This design was run with a modified .lib file in place of the original IHP SG13G2 PDK's. Gate delays, capacitances and power were changed (see the excerpt below), so these are not the results of the original IHP SG13G2. The PDK's .lef, .gds and wire RC files are unchanged.

$ cat config.mk
export PLATFORM = ihp-sg13g2
export DESIGN_NAME = pc_unit
export DESIGN_NICKNAME = d
export VERILOG_FILES = /design/src/rtl/cpu_pkg.sv /design/src/rtl/return_addr_stack.sv /design/src/rtl/pc_unit.sv
export SDC_FILE = /design/constraint.sdc
export NUM_CORES = 1
export LEC_CHECK = 0
export ABC_CLOCK_PERIOD_IN_PS = 2140
export CAP_MARGIN = 10
export CORE_AREA = 18 18 159 162
export DETAILED_ROUTE_END_ITERATION = 6
export DIE_AREA = 0 0 177 180
export DONT_BUFFER_PORTS = 1
export LIB_FILES = /design/modified/sg13g2_stdcell_typ_1p20V_25C.lib
export PLACE_DENSITY_LB_ADDON = 0.15
export SYNTH_ARGS = -nofsm -noshare
export SYNTH_HDL_FRONTEND = slang
export SYNTH_SLANG_ARGS = --single-unit
$ cat constraint.sdc
create_clock -name clk -period 2.14 [get_ports clk]
set_input_delay 0.107 -clock clk [delete_from_list [all_inputs] [get_ports clk]]
set_output_delay 0.107 -clock clk [all_outputs]
set_load 0.01 [all_outputs]
$ cat src/rtl/cpu_pkg.sv
`default_nettype none
// +----------------------------------------------------------------------------+
// | Module      : cpu_pkg                                                       |
// | Description : Shared datapath width, reset PC and address type.            |
// | Revision    : 1.0 - initial release                                        |
// +----------------------------------------------------------------------------+
package cpu_pkg;

    localparam int                 WIDTH    = 16;
    localparam logic [WIDTH-1:0]   RESET_PC = 16'h0000;

    typedef logic [WIDTH-1:0] addr_t;

endpackage : cpu_pkg
`default_nettype wire

$ cat src/rtl/return_addr_stack.sv
`default_nettype none
// +----------------------------------------------------------------------------+
// | Module      : return_addr_stack                                             |
// | Description : Small LIFO of return addresses. Pop has priority over push   |
// |               when both are requested; overflow pushes are dropped.        |
// | Revision    : 1.0 - initial release                                        |
// +----------------------------------------------------------------------------+
module return_addr_stack #(
    parameter int WIDTH = cpu_pkg::WIDTH,
    parameter int DEPTH = 4
) (
    input  logic             clk,
    input  logic             rst,
    input  logic             push,
    input  logic             pop,
    input  logic [WIDTH-1:0] push_data,
    output logic [WIDTH-1:0] top_data,
    output logic             full,
    output logic             empty,
    output logic             overflow,
    output logic             underflow
);
    import cpu_pkg::*;

    localparam int c_PTR_W = $clog2(DEPTH);
    localparam int c_CNT_W = c_PTR_W + 1;

    // Count runs 0..DEPTH, so it needs one bit more than an entry index.
    logic [c_CNT_W-1:0] r_count;
    logic [WIDTH-1:0]   r_mem [DEPTH];

    logic [c_PTR_W-1:0] w_top_idx;
    logic [c_PTR_W-1:0] w_wr_idx;
    logic               w_do_push;
    logic               w_do_pop;

    // When full the low count bits wrap to 0, so top-1 still lands on DEPTH-1.
    assign w_wr_idx  = r_count[c_PTR_W-1:0];
    assign w_top_idx = r_count[c_PTR_W-1:0] - c_PTR_W'(1);

    assign full      = (r_count == c_CNT_W'(DEPTH));
    assign empty     = (r_count == '0);
    assign top_data  = r_mem[w_top_idx];

    assign w_do_pop  = pop & ~empty;
    assign w_do_push = push & ~pop & ~full;
    assign overflow  = push & ~pop & full;
    assign underflow = pop & empty;

    // Occupancy counter; reset discards every stored entry.
    always_ff @(posedge clk) begin
        if (rst) begin
            r_count <= '0;
        end else if (w_do_pop) begin
            r_count <= r_count - c_CNT_W'(1);
        end else if (w_do_push) begin
            r_count <= r_count + c_CNT_W'(1);
        end
    end

    // Entry storage; contents beyond the count are don't-care.
    always_ff @(posedge clk) begin
        if (!rst && w_do_push) begin
            r_mem[w_wr_idx] <= push_data;
        end
    end

endmodule : return_addr_stack
`default_nettype wire

$ cat src/rtl/pc_unit.sv
`default_nettype none
// +----------------------------------------------------------------------------+
// | Module      : pc_unit                                                       |
// | Description : Program counter with next-PC priority mux, PC-relative       |
// |               branch, absolute jump, call/return via return stack, and a   |
// |               sticky stack error flag.                                     |
// | Revision    : 1.0 - initial release                                        |
// +----------------------------------------------------------------------------+
module pc_unit #(
    parameter int               WIDTH       = cpu_pkg::WIDTH,
    parameter logic [WIDTH-1:0] RESET_PC    = cpu_pkg::RESET_PC,
    parameter int               STACK_DEPTH = 4
) (
    input  logic             clk,
    input  logic             rst,
    input  logic             stall,
    input  logic             branch_taken,
    input  logic [WIDTH-1:0] offset,
    input  logic             jump,
    input  logic             call,
    input  logic             ret,
    input  logic [WIDTH-1:0] jump_target,
    output logic [WIDTH-1:0] pc,
    output logic [WIDTH-1:0] pc_next,
    output logic             stack_full,
    output logic             stack_empty,
    output logic             stack_err
);
    import cpu_pkg::*;

    logic [WIDTH-1:0] r_pc;
    logic             r_stack_err;
    logic [WIDTH-1:0] w_pc_seq;
    logic [WIDTH-1:0] w_pc_next;
    logic [WIDTH-1:0] w_top_data;
    logic             w_push;
    logic             w_pop;
    logic             w_overflow;
    logic             w_underflow;

    assign w_pc_seq = r_pc + WIDTH'(1);

    // Ret beats call, so a simultaneous call never pushes; stall and reset
    // keep the stack untouched by the control inputs.
    assign w_pop  = ret & ~stall & ~rst;
    assign w_push = call & ~ret & ~stall & ~rst;

    return_addr_stack #(
        .WIDTH (WIDTH),
        .DEPTH (STACK_DEPTH)
    ) u_ras (
        .clk       (clk),
        .rst       (rst),
        .push      (w_push),
        .pop       (w_pop),
        .push_data (w_pc_seq),
        .top_data  (w_top_data),
        .full      (stack_full),
        .empty     (stack_empty),
        .overflow  (w_overflow),
        .underflow (w_underflow)
    );

    // Next-PC priority mux: rst > stall > ret > call > jump > branch > seq.
    always_comb begin
        w_pc_next = w_pc_seq;
        if (rst) begin
            w_pc_next = RESET_PC;
        end else if (stall) begin
            w_pc_next = r_pc;
        end else if (ret) begin
            w_pc_next = stack_empty ? w_pc_seq : w_top_data;
        end else if (call || jump) begin
            w_pc_next = jump_target;
        end else if (branch_taken) begin
            w_pc_next = w_pc_seq + offset;
        end
    end

    // PC register; the mux already folds in reset and stall.
    always_ff @(posedge clk) begin
        r_pc <= w_pc_next;
    end

    // Sticky error flag, cleared only by reset.
    always_ff @(posedge clk) begin
        if (rst) begin
            r_stack_err <= 1'b0;
        end else if (w_overflow || w_underflow) begin
            r_stack_err <= 1'b1;
        end
    end

    assign pc        = r_pc;
    assign pc_next   = w_pc_next;
    assign stack_err = r_stack_err;

endmodule : pc_unit
`default_nettype wire
$ cat ihp-sg13g2_excerpts/config.mk
# Some lines of ihp-sg13g2/config.mk
# A value set with ?= is a default, which the design's own settings replace.
export DONT_USE_CELLS += \
sg13g2_lgcp_1 \
sg13g2_sighold \
sg13g2_slgcp_1 \
sg13g2_dfrbp_2
export IO_PLACER_V ?= Metal2
export IO_PLACER_H ?= Metal3
export CORE_MARGIN ?= 17.5
export PLACE_DENSITY ?= 0.65
export MIN_ROUTING_LAYER    ?= Metal2
export MAX_ROUTING_LAYER    ?= Metal5
$ cat ihp-sg13g2_excerpts/tech.lef
# Some lines of ihp-sg13g2/lef/sg13g2_tech.lef
LAYER Metal1
  TYPE ROUTING ;
  DIRECTION HORIZONTAL ;
  PITCH 0.42 ;
  WIDTH 0.16 ;
END Metal1
LAYER Metal2
  TYPE ROUTING ;
  DIRECTION VERTICAL ;
  PITCH 0.48 ;
  WIDTH 0.20 ;
END Metal2
LAYER Metal3
  TYPE ROUTING ;
  DIRECTION HORIZONTAL ;
  PITCH 0.42 ;
  WIDTH 0.20 ;
END Metal3
LAYER Metal4
  TYPE ROUTING ;
  DIRECTION VERTICAL ;
  PITCH 0.48 ;
  WIDTH 0.20 ;
END Metal4
LAYER Metal5
  TYPE ROUTING ;
  DIRECTION HORIZONTAL ;
  PITCH 0.42 ;
  WIDTH 0.20 ;
END Metal5
# Some lines of ihp-sg13g2/lef/sg13g2_stdcell.lef
SITE CoreSite
  CLASS CORE ;
  SIZE 0.48 BY 3.78 ;
END CoreSite
$ cat ihp-sg13g2_excerpts/setRC.tcl
# Some lines of ihp-sg13g2/setRC.tcl
# kohm/um and pF/um, for estimates until the routed wires are extracted.
set_layer_rc -layer Metal2 -resistance 2.53519E-03 -capacitance 1.69121E-04
set_layer_rc -layer Metal3 -resistance 1.54329E-03 -capacitance 1.82832E-04
set_layer_rc -layer Metal4 -resistance 6.31424E-04 -capacitance 1.66454E-04
set_layer_rc -layer Metal5 -resistance 6.84051E-04 -capacitance 8.57431E-05
set_wire_rc -signal -resistance 2.07259E-03 -capacitance 1.73072E-04
set_wire_rc -clock -resistance 2.48603E-03 -capacitance 1.44812E-04
$ cat ihp-sg13g2_excerpts/modified/cells.lib
/* modified .lib (not the original values) */
/* Excerpt of the modified library that the flow read. It holds, for a selection of cell families,
   the type with the most instances after synthesis of run 1. It also covers part of the worst setup
   path after layout of run 1. Some of that path's arcs have their delay table, with only the index
   points near the path's slews and loads. Where several tables fit an arc's edges, the slowest sets
   its delay; tables that set no delay on this path are left out. Further tables are examples, with
   their first few index points only. Everything else is left out. */
/* /design/modified/sg13g2_stdcell_typ_1p20V_25C.lib (modified) */
library (sg13g2_stdcell_typ_1p20V_25C) {
  delay_model : table_lookup;
  capacitive_load_unit (1,pf);
  leakage_power_unit : "1pW";
  time_unit : "1ns";
  voltage_unit : "1V";
  input_threshold_pct_fall : 50;
  input_threshold_pct_rise : 50;
  nom_voltage : 1.2;
  output_threshold_pct_fall : 50;
  output_threshold_pct_rise : 50;
  slew_lower_threshold_pct_fall : 20;
  slew_lower_threshold_pct_rise : 20;
  slew_upper_threshold_pct_fall : 80;
  slew_upper_threshold_pct_rise : 80;
  power_lut_template (POWER_7x7ds1) {
    variable_1 : input_transition_time;
    variable_2 : total_output_net_capacitance;
  }
  lu_table_template (TIMING_DELAY_7x7ds1) {
    variable_1 : input_net_transition;
    variable_2 : total_output_net_capacitance;
  }
  power_lut_template (passive_POWER_7x1ds1) {
    variable_1 : input_transition_time;
  }
  cell (sg13g2_a21oi_1) {
    area : 9.072;
    cell_leakage_power : 99.595;
    pin (Y) {
      direction : "output";
      function : "!((A1*A2)+B1)";
    }
    pin (A1) {
      direction : "input";
      capacitance : 0.00334545;
      rise_capacitance : 0.00331437;
      fall_capacitance : 0.00337653;
    }
    pin (A2) {
      direction : "input";
      capacitance : 0.00338493;
      rise_capacitance : 0.00343636;
      fall_capacitance : 0.00333351;
    }
    pin (B1) {
      direction : "input";
      capacitance : 0.0031949;
      rise_capacitance : 0.00327317;
      fall_capacitance : 0.00311665;
    }
  }
  cell (sg13g2_a21oi_2) {
    area : 14.5152;
    pin (Y) {
      direction : "output";
      function : "!((A1*A2)+B1)";
      timing () {
        related_pin : "A2";
        timing_sense : negative_unate;
        timing_type : combinational;
        cell_rise (TIMING_DELAY_7x7ds1) {
          index_1 ("0.0186, 0.0966");
          index_2 ("0.001, 0.0468");
          values ( \
            "0.0433461, 0.157865", \
            "0.0667663, 0.186028" \
          );
        }
      }
    }
    pin (A1) {
      direction : "input";
      capacitance : 0.00645247;
      rise_capacitance : 0.0063915;
      fall_capacitance : 0.00651344;
    }
    pin (A2) {
      direction : "input";
      capacitance : 0.00674911;
      rise_capacitance : 0.00685021;
      fall_capacitance : 0.00664801;
    }
    pin (B1) {
      direction : "input";
      capacitance : 0.00626052;
      rise_capacitance : 0.00641763;
      fall_capacitance : 0.0061034;
    }
  }
  cell (sg13g2_and2_1) {
    area : 9.072;
    cell_leakage_power : 158.251;
    pin (X) {
      direction : "output";
      function : "(A*B)";
    }
    pin (A) {
      direction : "input";
      capacitance : 0.00269511;
      rise_capacitance : 0.00269703;
      fall_capacitance : 0.00269318;
    }
    pin (B) {
      direction : "input";
      capacitance : 0.00268829;
      rise_capacitance : 0.00274487;
      fall_capacitance : 0.0026317;
    }
  }
  cell (sg13g2_and3_1) {
    area : 12.7008;
    pin (X) {
      direction : "output";
      function : "(A*B*C)";
      timing () {
        related_pin : "A";
        timing_sense : positive_unate;
        timing_type : combinational;
        cell_fall (TIMING_DELAY_7x7ds1) {
          index_1 ("0.0186, 0.0966, 0.174");
          index_2 ("0.001, 0.0234, 0.039");
          values ( \
            "0.0856702, 0.166651, 0.21635", \
            "0.134966, 0.218037, 0.267883", \
            "0.166569, 0.252003, 0.302033" \
          );
        }
      }
    }
    pin (A) {
      direction : "input";
      capacitance : 0.00268786;
      rise_capacitance : 0.00268032;
      fall_capacitance : 0.0026954;
    }
    pin (B) {
      direction : "input";
      capacitance : 0.00266527;
      rise_capacitance : 0.00270992;
      fall_capacitance : 0.00262063;
    }
    pin (C) {
      direction : "input";
      capacitance : 0.00267383;
      rise_capacitance : 0.00273121;
      fall_capacitance : 0.00261645;
    }
  }
  cell (sg13g2_buf_1) {
    area : 7.2576;
    cell_leakage_power : 102.595;
    pin (X) {
      direction : "output";
      function : "A";
    }
    pin (A) {
      direction : "input";
      capacitance : 0.00196915;
      rise_capacitance : 0.00199468;
      fall_capacitance : 0.00194362;
    }
  }
  cell (sg13g2_buf_2) {
    area : 9.072;
    pin (X) {
      direction : "output";
      function : "A";
      timing () {
        related_pin : "A";
        timing_sense : positive_unate;
        timing_type : combinational;
        cell_rise (TIMING_DELAY_7x7ds1) {
          index_1 ("0.0186, 0.0966, 0.174");
          index_2 ("0.001, 0.0468");
          values ( \
            "0.0499008, 0.11232", \
            "0.0832225, 0.146603", \
            "0.104782, 0.169482" \
          );
        }
      }
    }
    pin (A) {
      direction : "input";
      capacitance : 0.00227876;
      rise_capacitance : 0.00231681;
      fall_capacitance : 0.0022407;
    }
  }
  cell (sg13g2_dfrbpq_1) {
    area : 48.9888;
    cell_leakage_power : 454.359;
    pin (Q) {
      direction : "output";
      function : "IQ";
    }
    pin (CLK) {
      direction : "input";
      capacitance : 0.00276968;
      rise_capacitance : 0.00296935;
      fall_capacitance : 0.00253673;
      internal_power () {
        rise_power (passive_POWER_7x1ds1) {
          index_1 ("0.0186, 0.0966, 0.174");
          values ( \
            "0.0106049, 0.0102341, 0.0102594" \
          );
        }
      }
    }
    pin (D) {
      direction : "input";
      capacitance : 0.00141962;
      rise_capacitance : 0.00140953;
      fall_capacitance : 0.00142972;
    }
    pin (RESET_B) {
      direction : "input";
      capacitance : 0.00508666;
      rise_capacitance : 0.00509659;
      fall_capacitance : 0.00507838;
    }
    ff (IQ,IQN) {
      clear : "RESET_B'";
      clocked_on : "CLK";
      next_state : "D";
    }
  }
  cell (sg13g2_dfrbpq_2) {
    area : 50.8032;
    pin (Q) {
      direction : "output";
      function : "IQ";
      timing () {
        related_pin : "CLK";
        timing_sense : non_unate;
        timing_type : rising_edge;
        cell_rise (TIMING_DELAY_7x7ds1) {
          index_1 ("0.0186, 0.0966");
          index_2 ("0.001, 0.0468");
          values ( \
            "0.249544, 0.356475", \
            "0.305492, 0.41241" \
          );
        }
      }
    }
    pin (CLK) {
      direction : "input";
      capacitance : 0.00277906;
      rise_capacitance : 0.00297907;
      fall_capacitance : 0.00254571;
    }
    pin (D) {
      direction : "input";
      capacitance : 0.00142328;
      rise_capacitance : 0.00141333;
      fall_capacitance : 0.00143324;
    }
    pin (RESET_B) {
      direction : "input";
      capacitance : 0.00513072;
      rise_capacitance : 0.00514108;
      fall_capacitance : 0.00512209;
    }
    ff (IQ,IQN) {
      clear : "RESET_B'";
      clocked_on : "CLK";
      next_state : "D";
    }
  }
  cell (sg13g2_inv_1) {
    area : 5.4432;
    cell_leakage_power : 44.7323;
    pin (Y) {
      direction : "output";
      function : "!(A)";
      timing () {
        related_pin : "A";
        timing_sense : negative_unate;
        timing_type : combinational;
        cell_rise (TIMING_DELAY_7x7ds1) {
          index_1 ("0.0186, 0.0966, 0.174");
          index_2 ("0.001, 0.0234, 0.039");
          values ( \
            "0.0213873, 0.0882928, 0.133262", \
            "0.0414267, 0.132474, 0.179236", \
            "0.0514377, 0.167471, 0.219686" \
          );
        }
      }
    }
    pin (A) {
      direction : "input";
      capacitance : 0.00272408;
      rise_capacitance : 0.00277324;
      fall_capacitance : 0.00267492;
    }
  }
  cell (sg13g2_mux2_1) {
    area : 18.144;
    pin (X) {
      direction : "output";
      function : "(!S*A0)+(S*A1)";
      timing () {
        related_pin : "S";
        timing_sense : negative_unate;
        timing_type : combinational;
        when : "(A0 * !A1)";
        cell_fall (TIMING_DELAY_7x7ds1) {
          index_1 ("0.0186, 0.0966");
          index_2 ("0.001, 0.0234");
          values ( \
            "0.16217, 0.23948", \
            "0.201231, 0.278456" \
          );
        }
      }
    }
    pin (A0) {
      direction : "input";
      capacitance : 0.00297519;
      rise_capacitance : 0.00302062;
      fall_capacitance : 0.00292975;
    }
    pin (A1) {
      direction : "input";
      capacitance : 0.00308653;
      rise_capacitance : 0.00313178;
      fall_capacitance : 0.00304128;
    }
    pin (S) {
      direction : "input";
      capacitance : 0.00540383;
      rise_capacitance : 0.00545335;
      fall_capacitance : 0.00535431;
    }
  }
  cell (sg13g2_mux4_1) {
    area : 38.1024;
    cell_leakage_power : 320.833;
    pin (X) {
      direction : "output";
      function : "(A0*(!S0*!S1))+(A1*(S0*!S1))+(A2*(!S0*S1))+(A3*(S0*S1))";
    }
    pin (A0) {
      direction : "input";
      capacitance : 0.00297717;
      rise_capacitance : 0.00302369;
      fall_capacitance : 0.00293064;
    }
    pin (A1) {
      direction : "input";
      capacitance : 0.00295292;
      rise_capacitance : 0.00299659;
      fall_capacitance : 0.00290927;
    }
    pin (A2) {
      direction : "input";
      capacitance : 0.00297572;
      rise_capacitance : 0.0030204;
      fall_capacitance : 0.00293105;
    }
    pin (A3) {
      direction : "input";
      capacitance : 0.00304181;
      rise_capacitance : 0.00308523;
      fall_capacitance : 0.00299838;
    }
    pin (S0) {
      direction : "input";
      capacitance : 0.00882619;
      rise_capacitance : 0.0105188;
      fall_capacitance : 0.00713358;
    }
    pin (S1) {
      direction : "input";
      capacitance : 0.00536931;
      rise_capacitance : 0.00542843;
      fall_capacitance : 0.0053102;
    }
  }
  cell (sg13g2_nand2_1) {
    area : 7.2576;
    cell_leakage_power : 60.9342;
    pin (Y) {
      direction : "output";
      function : "!(A*B)";
      timing () {
        related_pin : "A";
        timing_sense : negative_unate;
        timing_type : combinational;
        cell_rise (TIMING_DELAY_7x7ds1) {
          index_1 ("0.0186, 0.0966, 0.174");
          index_2 ("0.001, 0.0234, 0.039");
          values ( \
            "0.0268072, 0.102495, 0.153513", \
            "0.0515726, 0.152825, 0.205663", \
            "0.0639316, 0.192703, 0.251852" \
          );
        }
      }
      internal_power () {
        related_pin : "B";
        rise_power (POWER_7x7ds1) {
          index_1 ("0.0186, 0.0966, 0.174");
          index_2 ("0.001, 0.0234");
          values ( \
            "0.00138107, 0.00148553", \
            "0.00127306, 0.00138915", \
            "0.00135543, 0.00134549" \
          );
        }
      }
    }
    pin (A) {
      direction : "input";
      capacitance : 0.00265506;
      rise_capacitance : 0.00269343;
      fall_capacitance : 0.00261668;
    }
    pin (B) {
      direction : "input";
      capacitance : 0.00273987;
      rise_capacitance : 0.00284835;
      fall_capacitance : 0.00263138;
    }
  }
  cell (sg13g2_nor2_1) {
    area : 7.2576;
    cell_leakage_power : 67.168;
    pin (Y) {
      direction : "output";
      function : "!(A+B)";
      timing () {
        related_pin : "A";
        timing_sense : negative_unate;
        timing_type : combinational;
        cell_rise (TIMING_DELAY_7x7ds1) {
          index_1 ("0.0186, 0.0966, 0.174");
          index_2 ("0.001, 0.0234, 0.039");
          values ( \
            "0.039431, 0.162542, 0.246934", \
            "0.061674, 0.191798, 0.276474", \
            "0.0737599, 0.217324, 0.30308" \
          );
        }
      }
    }
    pin (A) {
      direction : "input";
      capacitance : 0.0026758;
      rise_capacitance : 0.00265072;
      fall_capacitance : 0.00270088;
    }
    pin (B) {
      direction : "input";
      capacitance : 0.00256877;
      rise_capacitance : 0.00263364;
      fall_capacitance : 0.0025039;
    }
  }
  cell (sg13g2_o21ai_1) {
    area : 9.072;
    cell_leakage_power : 78.5168;
    pin (Y) {
      direction : "output";
      function : "!((A1+A2)*B1)";
      timing () {
        related_pin : "A2";
        timing_sense : negative_unate;
        timing_type : combinational;
        cell_rise (TIMING_DELAY_7x7ds1) {
          index_1 ("0.0186, 0.0966");
          index_2 ("0.001, 0.0234");
          values ( \
            "0.0731047, 0.270455", \
            "0.109872, 0.31499" \
          );
        }
      }
      internal_power () {
        related_pin : "B1";
        rise_power (POWER_7x7ds1) {
          index_1 ("0.0186, 0.0966");
          index_2 ("0.001, 0.0234, 0.039");
          values ( \
            "0.00172614, 0.00224959, 0.00224182", \
            "0.00156982, 0.00200902, 0.00204874" \
          );
        }
      }
    }
    pin (A1) {
      direction : "input";
      capacitance : 0.00259609;
      rise_capacitance : 0.00266742;
      fall_capacitance : 0.00252477;
    }
    pin (A2) {
      direction : "input";
      capacitance : 0.00257226;
      rise_capacitance : 0.00271621;
      fall_capacitance : 0.00242832;
    }
    pin (B1) {
      direction : "input";
      capacitance : 0.00247142;
      rise_capacitance : 0.00254071;
      fall_capacitance : 0.00240212;
    }
  }
  cell (sg13g2_or2_1) {
    area : 9.072;
    cell_leakage_power : 118.342;
    pin (X) {
      direction : "output";
      function : "(A+B)";
    }
    pin (A) {
      direction : "input";
      capacitance : 0.00182687;
      rise_capacitance : 0.00181988;
      fall_capacitance : 0.00183386;
    }
    pin (B) {
      direction : "input";
      capacitance : 0.00169987;
      rise_capacitance : 0.00173823;
      fall_capacitance : 0.0016615;
    }
  }
  cell (sg13g2_or4_2) {
    area : 16.3296;
    pin (X) {
      direction : "output";
      function : "(A+B+C+D)";
      timing () {
        related_pin : "D";
        timing_sense : positive_unate;
        timing_type : combinational;
        cell_fall (TIMING_DELAY_7x7ds1) {
          index_1 ("0.0186, 0.0966");
          index_2 ("0.001, 0.0468, 0.078");
          values ( \
            "0.18682, 0.292203, 0.337581", \
            "0.212708, 0.317836, 0.363231" \
          );
        }
      }
    }
    pin (A) {
      direction : "input";
      capacitance : 0.00190026;
      rise_capacitance : 0.00190816;
      fall_capacitance : 0.00189235;
    }
    pin (B) {
      direction : "input";
      capacitance : 0.0018464;
      rise_capacitance : 0.00187016;
      fall_capacitance : 0.00182263;
    }
    pin (C) {
      direction : "input";
      capacitance : 0.00182299;
      rise_capacitance : 0.00185904;
      fall_capacitance : 0.00178694;
    }
    pin (D) {
      direction : "input";
      capacitance : 0.00175976;
      rise_capacitance : 0.00183756;
      fall_capacitance : 0.00168198;
    }
  }
  cell (sg13g2_tiehi) {
    area : 7.2576;
    cell_leakage_power : 62.7114;
    pin (L_HI) {
      direction : "output";
      function : "1";
    }
  }
  cell (sg13g2_xnor2_1) {
    area : 14.5152;
    cell_leakage_power : 120.756;
    pin (Y) {
      direction : "output";
      function : "!(A^B)";
      timing () {
        related_pin : "A";
        timing_sense : non_unate;
        timing_type : combinational;
        cell_rise (TIMING_DELAY_7x7ds1) {
          index_1 ("0.0186, 0.0966");
          index_2 ("0.001, 0.0234, 0.039");
          values ( \
            "0.0723468, 0.247932, 0.367542", \
            "0.108977, 0.290715, 0.410809" \
          );
        }
      }
    }
    pin (A) {
      direction : "input";
      capacitance : 0.0053407;
      rise_capacitance : 0.00537223;
      fall_capacitance : 0.00530917;
    }
    pin (B) {
      direction : "input";
      capacitance : 0.00483389;
      rise_capacitance : 0.00485413;
      fall_capacitance : 0.00481366;
    }
  }
}
# results with the modified .lib
# Yosys cells after proc, flatten, opt, wreduce, memory -nomap -nowiden
# Memory sizes are Yosys's and may differ from the RTL's.
# Cells that the tools add are included.
# totals
ff_bits,20
ramBits,64
in_bits,39
out_inout_bits,35
n_memories,1
# mem_list
memory,depth,word_bits,rd,rd_clocked_by_memory_dff,wr,line_no,rtl
u_ras.r_mem,4,16,1,0,1,return_addr_stack.sv:30,logic [WIDTH-1:0] r_mem [DEPTH];
# op_classes
reduce_logical,6
n_mux,10
n_eq_ne,1
bitwise_logic,16
addsub,5
# op_table
op,count
16-bit two-way mux,6
"16-bit by 1-bit adder with 16-bit output, second input constant",1
16-bit adder,1
1-bit AND,10
3-bit two-way mux,2
1-bit inverter,6
"3-bit by 1-bit adder with 3-bit output, second input constant",1
"3-bit equality test, second input constant",1
3-bit logical NOT,1
"3-bit by 1-bit subtractor with 3-bit output, second input constant",1
1-bit logical OR,2
1-bit two-way mux,2
2-bit nonzero test,1
"2-bit by 1-bit subtractor with 2-bit output, second input constant",1
1-bit logical AND,1
1-bit logical NOT,1

# Longest topological paths before layout
# Gate-level depths: netlist of run 1.
# depth
depth_word,9
ltp_mapped,14
depth_no_buf,11

# Modules after synthesis
# Synthesis of run 1 repeated with hierarchy kept, for this count alone.
# unflattened
cells_unflattened,624
hier_area_um2,10492.4
# modules_own_cells
module,seq_area_each_um2,area_each_um2,n_inst,cells_each
return_addr_stack,3282.2,5631.9,1,191
pc_unit,832.8,4860.6,1,433

# Worst setup path after synthesis of run 1
# OpenSTA, ideal clock, no wires.
# synth_timing
path_kind,reg-to-reg
startpoint,register r_pc[2] (netlist: pc[2])
endpoint,register r_pc[15] (netlist: pc[15])
synth_period_minus_slack_ns,2.501
setup_ns,0.255
arrival_time_ns,2.245
path_stages_with_launch,14
path_buffers,2
path_slack_ns,-0.361
path_cell_list,dfrbpq_1 > buf_16 > and3_2 > xnor2_1 > nand3b_1 > and4_1 > buf_4 > nand2_1 > a221oi_1 > or4_1 > a21oi_2 > mux2_1 > nand4_1 > o21ai_1
# synth_between
elab_chain_len,7
elab_cells_between_ends,8
cone_classes,2 x add/sub; 6 x mux
# synth_rtl
element,line_no,rtl
"start, declared",pc_unit.sv:31,logic [WIDTH-1:0] r_pc;
"start signal, assigned",pc_unit.sv:82,r_pc <= w_pc_next;
16-bit by 1-bit adder with 16-bit output *,pc_unit.sv:41,assign w_pc_seq = r_pc + WIDTH'(1);
16-bit adder,pc_unit.sv:76,w_pc_next = w_pc_seq + offset;
16-bit two-way mux,pc_unit.sv:75,end else if (branch_taken) begin
16-bit two-way mux,pc_unit.sv:73,end else if (call || jump) begin
16-bit two-way mux *,pc_unit.sv:71,end else if (ret) begin
16-bit two-way mux *,pc_unit.sv:69,end else if (stall) begin
16-bit two-way mux *,pc_unit.sv:67,if (rst) begin
via pc_next[15],pc_unit.sv:24,"output logic [WIDTH-1:0] pc_next,"
# Mark *: on every way through the listed nets, which the timed path passes. The rest lies on a longest branch.
# A chain may end at the register's enable or synchronous reset.

# Worst setup path in the final report of run 1
# layout_timing
startpoint,register r_pc[2] (netlist: pc[2])
endpoint,output pc_next[15]
# layout_between
elab_chain_len,7
elab_cells_between_ends,8
cone_classes,2 x add/sub; 6 x mux
# layout_rtl
element,line_no
16-bit by 1-bit adder with 16-bit output *,pc_unit.sv:41
16-bit adder,pc_unit.sv:76
16-bit two-way mux,pc_unit.sv:75
16-bit two-way mux,pc_unit.sv:73
16-bit two-way mux *,pc_unit.sv:71
16-bit two-way mux *,pc_unit.sv:69
16-bit two-way mux *,pc_unit.sv:67
"end, declared",pc_unit.sv:24
# Mark *: on every way between the ends. The rest lies on a longest branch, timed or not.

# Use of the excerpt's cells after synthesis of run 1
# synth_cells_by_type
cell,count,total_area_um2
o21ai_1,124,1124.9
nand2_1,109,791.1
dfrbpq_1,84,4115.1
buf_1,57,413.7
a21oi_1,55,499.0
nor2_1,41,297.6
xnor2_1,35,508.0
inv_1,19,103.4
and2_1,10,90.7
mux4_1,7,266.7
mux2_1,7,127.0
or2_1,7,63.5
a21oi_2,2,29.0
and3_1,2,25.4
or4_2,1,16.3
buf_2,1,9.1
tiehi,1,7.3
types not in the excerpt (22),197,2273.3
all cells,759,10761.0

# Worst setup path after layout of run 1, arc by arc
# Loads are pin plus wire capacitance. Wire resistance can move a delay away from a plain table lookup.
# layout_launch
path_kind,reg-to-output
launch_clk_at_ns,0.2347
# layout_path_arcs
cell,pins,edge_in_out,input_wire_delay_ns,in_slew_ns,load_cap_pF,cell_delay_ns
dfrbpq_2,CLK to Q,rise to rise,0.0000,0.0224,0.0166,0.2886
buf_1,A to X,rise to rise,0.0001,0.0692,0.0100,0.0869
buf_8,A to X,rise to rise,0.0001,0.0447,0.0306,0.0712
a21oi_2,A1 to Y,rise to fall,0.0004,0.0258,0.0133,0.0554
a221oi_1,B2 to Y,fall to rise,0.0002,0.0482,0.0082,0.1549
buf_2,A to X,rise to rise,0.0001,0.1410,0.0072,0.1043
a221oi_1,B1 to Y,rise to fall,0.0001,0.0282,0.0066,0.0625
or4_2,D to X,fall to fall,0.0001,0.0722,0.0253,0.2601
and2_1,B to X,fall to fall,0.0005,0.0885,0.0045,0.1457
a21o_1,A2 to X,fall to fall,0.0000,0.0375,0.0223,0.1438
or4_1,C to X,fall to fall,0.0004,0.0725,0.0115,0.2248
a21oi_2,A2 to Y,fall to rise,0.0002,0.0682,0.0206,0.1083
mux2_1,S to X,rise to fall,0.0004,0.0926,0.0058,0.2157
and3_1,A to X,fall to fall,0.0001,0.0490,0.0069,0.1262
o21ai_1,A2 to Y,fall to rise,0.0001,0.0460,0.0070,0.1394
buf_2,A to X,rise to rise,0.0000,0.1382,0.0133,0.1119
# layout_path_end
arrival_time_ns,2.5372
t_required_ns,2.0330
path_slack_ns,-0.5042

# results with the modified .lib
==> flow_summary.yaml, run 1 <==
grt:
  grt_pass1_vias: 5881
  use_metal2_pct: 27.1
  grt-busiest-layer: "Metal2"
  grt_antenna_before_repair: 0
  grt_max_degree: 30
  grt_pass1_wl_um: 39100
  grt-ovfl-total: 0
  metal3_usage_pct: 15.3
  metal4_usage_pct: 0.0966
  track_usage_pct: 10.3
placement:
  dp_slack_ns: -0.325
  hpwl_um: 18700
  port_buffers: 0
  gp_congestion: 0.472
routing:
  drt_iter0_markers: 399
  dr.pass1.iters: 4
  dr_wl_metal3_um: 10500
  metal4RoutedLength_um: 1240
  postRouteAntennaNets: 0
  vias_per_cell: 6.00
  wl_um: 25000
  route.layer.metal2.wl_um: 13300
  vias: 6166
  post-route-drc-count: 0
  wl_per_cell_um: 24.3
timing:
  fin_setup_tns_ns: -6.45
  fin_crit_sh_pct: 124
  setup_viol: 23
  skew_ns: 0.00928
  slew_headroom_pct: 86.5
  slew_violations: 0
  finalCriticalPeriod_ns: 2.64
  fanout_violations: 1
  timing.hold.ws_ns: 0.0334
  fin_ws_ns: -0.504
  max_freq_ghz: 0.378
  rsz0062_at_grt: "true"
  tightest_slew_ns: 0.338
  finalHoldViolations: 0
run:
  cap_violations: 0
clock_network:
  cts.clk_slew.worst_paths_ns: 0.02
  tritoncts.num_buffers: 17
  cts_root_buf: "buf_8"
  clk_latency_ns: 0.24
  cts.sinks: 84
  cts_buffer_depth: 2
  cts_max_level: 4
  cts_tree: "done"
final_layout:
  layout.cells.most_common: "buf_1"
  syn2layout_area_growth_pct: 25.3
  fill_cells: 1023
  drive_above_1_share_pct: 11.6
  diodes: 0
  mostFrequentLayoutCells: "180 x buf_1, 124 x o21ai_1, 105 x nand2_1, 84 x tiehi, 79 x dfrbpq_1"
  finalNetCount: 1057
die:
  fp.coreArea_um2: 19700
  fp.dieArea_um2: 31900
  ioPinCount: 74
  die_h_um: 180
  start_util_pct: 54.7
  num_rows: 37
  die_w_um: 177
  nWellTaps: 0
critical_path:
  critPathKind: "register to output port"
  reg2reg_slack_ns: -0.33
  crit_required_ns: 2.03
  startpoint_type: "register"
  worstPathArrival_ns: 2.54
  crit_path_end_kind: "output port"
  cp_max_fo: 6
yosys:
  yosys-top-cells-area: "dfrbpq_1 38%, o21ai_1 10%, nand2_1 7.4%, xnor2_1 4.7%, a21oi_1 4.6%"
  synth_flop_cell: "dfrbpq_1"
  synth_area_per_cell_um2: 14.2
  synthCells: 759
  ys_types: 39
  netlist_area_um2: 10800
  synth.top_cell.area_share_pct: 38.2
  synth_warnings: 1
  yosysTopAreaCell: "dfrbpq_1"
  ys_seq_area_share_pct: 38.2
  ys_ff_latch: 84
power:
  peakVddDrop_mv: 8.17
  p_leak_nw: 448
  powerDensity_nw_per_um2: 318
run_status:
  outcome: "finished, violations left"
  violations: "fanout limit, setup timing"
min_path:
  min_path_type: "input pin to register"
[sequential cells by signal (all words and copies together) (netlist names)]
name / cells
pc: 16
u_ras.r_count: 3
stack_err: 1
u_ras.r_mem: 64
[path summary, 6_finish.rpt]
kind | from | to | depth (start not counted)
worst max-delay path | pc[2]$_DFF_P_ | pc_next[15] | 15
worst min-delay path | stall | pc[2]$_DFF_P_ | 2
worst max register to register | pc[0]$_DFF_P_ | pc[11]$_DFF_P_ | 19
worst min register to register | u_ras.r_mem[1][10]$_DFFE_PP_ | u_ras.r_mem[1][10]$_DFFE_PP_ | 2
[worst max-delay path, cell delays in order, from the launching register on]
cell	delay, ns
dfrbpq_2	0.29
buf_1	0.09
buf_8	0.07
a21oi_2	0.06
a221oi_1	0.15
buf_2	0.10
a221oi_1	0.06
or4_2	0.26
and2_1	0.15
a21o_1	0.14
or4_1	0.22
a21oi_2	0.11
mux2_1	0.22
and3_1	0.13
o21ai_1	0.14
buf_2	0.11
[power by group]
group | total, mW | internal [mW] | switching, mW
logic | 0.545 | 0.230 | 0.314
clock network | 1.54 | 1.04 | 0.494
registers | 2.20 | 2.16 | 0.0373
total | 4.28 | 3.44 | 0.846
[what timing repair did]
| action | in CTS | in global routing |
|---|---|---|
| endpoints found under the hold margin | 12 | 0 |
| pin swaps | 57 | 40 |
| resized for setup | 43 | 28 |
| hold buffers | 2 | 0 |
| setup buffers | 56 | 16 |
| setup endpoints to repair | 23 | 30 |
[area by class of cell]
class | instances | area (um^2) | share of cell area [%]
tie | 84 | 610 | 4.52
multi-input combinational | 579 | 5980 | 44.4
inverter | 21 | 118 | 0.874
clock buffer | 17 | 749 | 5.56
sequential | 84 | 4120 | 30.6
timing repair buffer | 231 | 1840 | 13.6
clock inverter | 12 | 65.3 | 0.484
[synthesized netlist by cell type, types with 5 or more instances]
cell type  instances
buf_1             57
a21oi_1           55
xnor2_1           35
a22oi_1            5
a221oi_1          21
and4_1             5
inv_1             19
nor3_1            26
buf_8              6
mux4_1             7
buf_4              9
or2_1              7
nand4_1            7
nor2_1            41
nand3_1            6
o21ai_1          124
dfrbpq_1          84
nand2_1          109
a21o_1             7
nand2b_1          35
mux2_1             7
nor4_1            11
and2_1            10
nand3b_1           8
nor2b_1           32
[through the flow]
| step | util, % | instances | power [mW] | cell area [um^2] |
|---|---|---|---|---|
| 6_report | 68.6 | 1028 | 4.28 | 13500 |
| 5_1_grt | 68.6 | 1028 | 4.45 | 13500 |
| 4_1_cts | 67.5 | 1017 | 4.28 | 13300 |
| 3_5_place_dp | 60.6 | 941 | 2.68 | 11900 |
| 3_3_place_gp | 60.6 | 941 | 2.66 | 11900 |
| 2_1_floorplan | - | 842 | 2.57 | 11400 |
[kinds of logic (layout without fill, tap and decap cells)]
group | count (synthesis) | count (layout) | share of synthesized area, %
other cells | 1 | 84 | 0.0674
compound gates | 214 | 214 | 19.5
mux | 14 | 14 | 3.66
buf+inv | 95 | 281 | 7.98
xor+xnor | 38 | 38 | 5.13
flops | 84 | 84 | 38.2
simple gates | 313 | 313 | 25.4
[routing by layer]
layer / vias to the layer above / share of wire (%)
Metal1: 3138 / -
Metal3: 221 / 42
Metal4: 3 / 4.9
Metal5: - / 0.052
Metal2: 2804 / 53
Power figures use the tool's default switching activity.
==> run 2: changes to the inputs <==
--- a/config.mk
+++ b/config.mk
@@ -7,9 +7,9 @@
 export LEC_CHECK = 0
 export ABC_CLOCK_PERIOD_IN_PS = 2140
 export CAP_MARGIN = 10
-export CORE_AREA = 18 18 159 162
+export CORE_AREA = 18 18 156 159
 export DETAILED_ROUTE_END_ITERATION = 6
-export DIE_AREA = 0 0 177 180
+export DIE_AREA = 0 0 174 177
 export DONT_BUFFER_PORTS = 1
 export LIB_FILES = /design/modified/sg13g2_stdcell_typ_1p20V_25C.lib
 export PLACE_DENSITY_LB_ADDON = 0.15
# results with the modified .lib
==> flow_summary.yaml, run 2 (same netlist as run 1, synthesis figures left out) <==
run_status:
  outcome: "finished, violations left"
  violations: "fanout limit, setup timing"
critical_path:
  crit_path_end_kind: "output port"
  cp_max_fo: 6
  cp-startpoint: "pc[0]$_DFF_P_"
  worstReg2RegStart: "pc[0]$_DFF_P_"
  slowest_delay_ns: 0.32
  timing.critical_path.cells: "and3_2 > xnor2_1 > nand3b_1 > and4_2 > buf_2 > a21oi_2 > o21ai_1 > buf_1 > nand3b_1 > xnor2_1 > o21ai_1 > nand2b_1 > a221oi_1 > buf_1"
  critPathKind: "register to output port"
  worst_path_max_delay_cell: "and4_2"
  crit_required_ns: 2.03
  worstPathArrival_ns: 2.62
  startpoint_type: "register"
routing:
  wl_per_cell_um: 24.4
  drt_iter0_markers: 446
  postRouteAntennaNets: 0
  vias: 6253
  dr.pass1.iters: 5
  post-route-drc-count: 0
  vias_per_cell: 6.12
  wl_um: 25000
die:
  start_util_pct: 55.9
  fp.coreArea_um2: 19300
  die_w_um: 174
  fp.dieArea_um2: 30800
  num_rows: 37
  ioPinCount: 74
  die_h_um: 177
  nWellTaps: 0
clock_network:
  cts.clk_slew.worst_paths_ns: 0.02
  tritoncts.num_buffers: 17
  cts.sinks: 84
  clk_latency_ns: 0.24
  cts_buffer_depth: 2
  cts_tree: "done"
  cts_root_buf: "buf_8"
  cts_max_level: 4
grt:
  track_usage_pct: 10.6
  grt_max_degree: 30
  grt_antenna_before_repair: 0
  grt_pass1_wl_um: 38000
  grt-ovfl-total: 0
  grt_pass1_vias: 5928
placement:
  port_buffers: 0
  dp_slack_ns: -0.257
  gp_congestion: 0.508
  hpwl_um: 18300
timing:
  skew_ns: 0.00785
  fanout_violations: 1
  rsz0062_at_grt: "true"
  finalHoldViolations: 0
  slew_headroom_pct: 83.7
  fin_crit_sh_pct: 127
  tightest_slew_ns: 0.409
  slew_violations: 0
  fin_ws_ns: -0.588
  max_freq_ghz: 0.367
  finalCriticalPeriod_ns: 2.73
  setup_viol: 25
run:
  cap_violations: 0
final_layout:
  syn2layout_area_growth_pct: 24.4
  mostFrequentLayoutCells: "175 x buf_1, 124 x o21ai_1, 104 x nand2_1, 84 x tiehi, 81 x dfrbpq_1"
  fill_cells: 958
  finalNetCount: 1051
  largest-register: "u_ras.r_mem"
  layout.cells.most_common: "buf_1"
  diodes: 0
  drive_above_1_share_pct: 11.2
  largest_reg_flops: 64
min_path:
  min_path_type: "input pin to register"
  min_from: "stall"
power:
  p_leak_nw: 438
  powerDensity_nw_per_um2: 321
  peakVddDrop_mv: 5.70
  total_power_mw: 4.30
run 2: changes by cell type in the layout (fill, tap and decap cells not counted), sizes merged:
cell / before / now
buf: 246 / 240
run 2: layout make-up:
class	instances	area, um^2	area share (%)
repair buffers	225	1750	13.1
flip-flops and latches	84	4120	30.8
tie cells	84	610	4.55
clock buffers	17	749	5.60
clock inverters	12	65.3	0.488
multi-input cells	579	5970	44.6
inverters	21	118	0.881
run 2: path summary, 6_finish.rpt:
check / depth (start not counted) / to / slack, ns
max reg2reg: 20 / pc[15]$_DFF_P_ / -0.53
min: 1 / pc[8]$_DFF_P_ / 0.01
max: 14 / pc_next[8] / -0.59
min reg2reg: 2 / u_ras.r_mem[1][10]$_DFFE_PP_ / 0.40
run 2: layer usage:
| metal | global-route usage (%) | wire (um) | share of wire (%) | vias up |
|---|---|---|---|---|
| Metal3 | 16.2 | 10700 | 43 | 286 |
| Metal4 | 0.508 | 1550 | 6.2 | 3 |
| Metal2 | 27.3 | 12600 | 51 | 2833 |
| Metal1 | - | - | - | 3131 |
| Metal5 | 0 | 20 | 0.080 | - |
run 2: what timing repair did:
action | in CTS | in global routing
setup buffers | 27 | 27
resized for setup | 29 | 37
pin swaps | 38 | 33
hold endpoints to repair | 12 | 0
endpoints found under the setup margin | 21 | 29
hold buffers | 2 | 0
run 2: power breakdown:
group	internal, mW	switching [mW]	total [mW]
sequential	2.16	0.0361	2.20
combinational	0.228	0.319	0.547
clock	1.05	0.510	1.56
total	3.44	0.865	4.30
run 2: worst max-delay path: cells and delay by family, from the launching register on:
kind	cells	cell delay [ns]
compound gates	4	0.47
xor+xnor	2	0.33
buf+inv	3	0.31
flops	1	0.31
simple gates	5	0.95
run 2: through the flow:
step	util [%]	instances	hold slack (ns)	setup TNS [ns]	instance area [um^2]
after global routing	69.5	1022	0.0278	-12.11	13400
final	69.5	1022	0.0112	-7.98	13400
after CTS	68.0	999	0.0167	-5.21	13100
after global placement	61.9	942	0.205	-1.07	11900
after detailed placement	61.9	942	0.194	-2.09	11900
after floorplan	-	842	0.295	-1.82	11400
==> run 3: changes to the inputs <==
--- a/config.mk
+++ b/config.mk
@@ -5,11 +5,11 @@
 export SDC_FILE = /design/constraint.sdc
 export NUM_CORES = 1
 export LEC_CHECK = 0
-export ABC_CLOCK_PERIOD_IN_PS = 2140
+export ABC_CLOCK_PERIOD_IN_PS = 2600
 export CAP_MARGIN = 10
-export CORE_AREA = 18 18 156 159
+export CORE_AREA = 18 18 166 169
 export DETAILED_ROUTE_END_ITERATION = 6
-export DIE_AREA = 0 0 174 177
+export DIE_AREA = 0 0 184 187
 export DONT_BUFFER_PORTS = 1
 export LIB_FILES = /design/modified/sg13g2_stdcell_typ_1p20V_25C.lib
 export PLACE_DENSITY_LB_ADDON = 0.15
==> constraint.sdc (replaced) <==
create_clock -name clk -period 2.6 [get_ports clk]
set_input_delay 0.13 -clock clk [delete_from_list [all_inputs] [get_ports clk]]
set_output_delay 0.13 -clock clk [all_outputs]
set_load 0.01 [all_outputs]
# results with the modified .lib
==> flow_summary.yaml, run 3 (same netlist as run 1, synthesis figures left out) <==
power:
  p_sw_share_pct: 19.7
  combPwrFrac_pct: 11.2
  intPower_mw: 2.80
  peakVddDrop_mv: 9.55
  powerDensity_nw_per_um2: 276
  pwr-share-clk_pct: 36.7
  p_switching_mw: 0.685
  p_seq_share_pct: 52.1
  p_leak_nw: 642
clock_network:
  clk_latency_ns: 0.24
  cts_buffer_depth: 2
  cts.clk_slew.worst_paths_ns: 0.02
  cts.sinks: 84
  tritoncts.num_buffers: 17
  cts_root_buf: "buf_8"
  cts_tree: "done"
  cts_max_level: 4
timing:
  skew_ns: 0.0111
  max_freq_ghz: 0.374
  fanout_violations: 1
  tightest_slew_ns: 0.435
  fin_ws_ns: -0.0716
  rsz0062_at_grt: "true"
  finalHoldViolations: 0
  fin_crit_sh_pct: 103
  setup_viol: 6
  slew_headroom_pct: 82.7
  finalCriticalPeriod_ns: 2.67
  slew_violations: 0
die:
  start_util_pct: 49.5
  num_rows: 39
  die_h_um: 187
  die_w_um: 184
  fp.dieArea_um2: 34400
  fp.coreArea_um2: 21700
  ioPinCount: 74
  nWellTaps: 0
final_layout:
  final_cells: 937
  layout.cells.most_common: "o21ai_1"
  multi_input_area_um2: 5880
  diodes: 0
  mostFrequentLayoutCells: "124 x o21ai_1, 117 x buf_1, 105 x nand2_1, 84 x tiehi, 76 x dfrbpq_1"
  final_design_area_no_fill_um2: 12600
  fill_cells: 1204
  largest-register: "u_ras.r_mem"
  finalNetCount: 966
  syn2layout_area_growth_pct: 17.4
  seqCellArea_um2: 4130
  drive_above_1_share_pct: 8.32
  largest_reg_flops: 64
run:
  cap_violations: 0
placement:
  dpl_cell_area_um2: 11300
  hpwl_um: 17500
  port_buffers: 0
  gp_congestion: 0.476
  dp.cells: 858
routing:
  wl_per_cell_um: 24.9
  dr.pass1.iters: 5
  postRouteAntennaNets: 0
  vias_per_cell: 6.21
  wl_um: 23300
  vias: 5817
  drt_iter0_markers: 474
  post-route-drc-count: 0
critical_path:
  timing.critical_path.cells: "and4_2 > nor2_2 > o21ai_1 > and4_2 > buf_1 > a21oi_2 > o21ai_1 > o21ai_1 > xor2_1 > and3_1 > o21ai_1 > a221oi_1 > buf_2"
  slowest_delay_ns: 0.33
  cpMostUsedCell: "o21ai_1"
  critPathKind: "register to output port"
  worst_path_max_delay_cell: "and4_2"
  crit_path_end_kind: "output port"
  cp_max_fo: 5
  worstPathArrival_ns: 2.54
  crit_required_ns: 2.47
  startpoint_type: "register"
grt:
  track_usage_pct: 9.09
  grt_pass1_vias: 5583
  grt_antenna_before_repair: 0
  grt_pass1_wl_um: 36200
  grt_max_degree: 30
  grt-ovfl-total: 0
run_status:
  violations: "fanout limit, setup timing"
  outcome: "finished, violations left"
min_path:
  min_path_type: "input pin to register"
-- run 3: changes by cell type in the layout (fill, tap and decap cells not counted), sizes merged --
cell         before  now
buf             240  156
dlygate4sd3       2    1
-- run 3: final timing paths --
kind	from	cells past startpoint	to	slack, ns
worst max register to register	pc[2]$_DFF_P_	14	pc[13]$_DFF_P_	0.16
worst max-delay path	pc[2]$_DFF_P_	13	pc_next[9]	-0.07
worst min-delay path	rst	1	pc[2]$_DFF_P_	0.02
worst min register to register	u_ras.r_mem[1][11]$_DFFE_PP_	2	u_ras.r_mem[1][11]$_DFFE_PP_	0.40
-- run 3: per-stage QoR --
step	power [mW]	setup TNS (ns)	hold slack [ns]	utilization, %	setup WS (ns)
after global placement	2.16	0	0.231	51.9	0.0995
final	3.49	-0.341	0.0160	58.2	-0.0716
after floorplan	2.11	0	0.318	-	0.0993
after CTS	3.49	-0.143	0.0197	57.3	-0.0344
after detailed placement	2.17	0	0.233	51.9	0.0257
after global routing	3.62	-1.45	0.0184	58.2	-0.242
-- run 3: layout make-up --
| cell class | instances | share of cell area, % |
|---|---|---|
| multi-input combinational | 579 | 46.5 |
| sequential | 84 | 32.7 |
| timing repair buffer | 140 | 8.59 |
| clock buffer | 17 | 5.93 |
| tie | 84 | 4.82 |
| inverter | 21 | 0.948 |
| clock inverter | 12 | 0.517 |
-- run 3: power by group through the flow --
stage	Clock [mW]	Combinational (mW)	Sequential, mW
after global placement	0	0.335	1.82
after floorplan	0	0.297	1.81
after CTS	1.31	0.369	1.81
final	1.28	0.392	1.81
after detailed placement	0	0.343	1.83
after global routing	1.36	0.438	1.82
-- run 3: worst max-delay path: cells and delay by family, from the launching register on --
kind	cells	cell delay [ns]
xor gates and xnor gates	1	0.17
and+or+nand+nor	4	0.90
buffers and inverters	2	0.21
AOI/OAI and AO/OA	6	0.71
DFF	1	0.30
-- run 3: routing by layer --
layer	part of all wire [%]	vias to the layer above	track usage (%)	wire length, um
Metal1	-	2950	-	-
Metal2	50	2653	22.2	11600
Metal3	45	207	14.7	10500
Metal4	5.0	7	0.346	1160
Metal5	0.13	-	0	30
-- run 3: timing repair --
item / in CTS / in global routing
endpoints found under the hold margin: 8 / 0
hold buffers: 1 / 0
pin swaps: 23 / 23
resized for setup: 27 / 19
setup buffers: 35 / 14
setup endpoints to repair: 7 / 12
gates cloned: 0 / 0
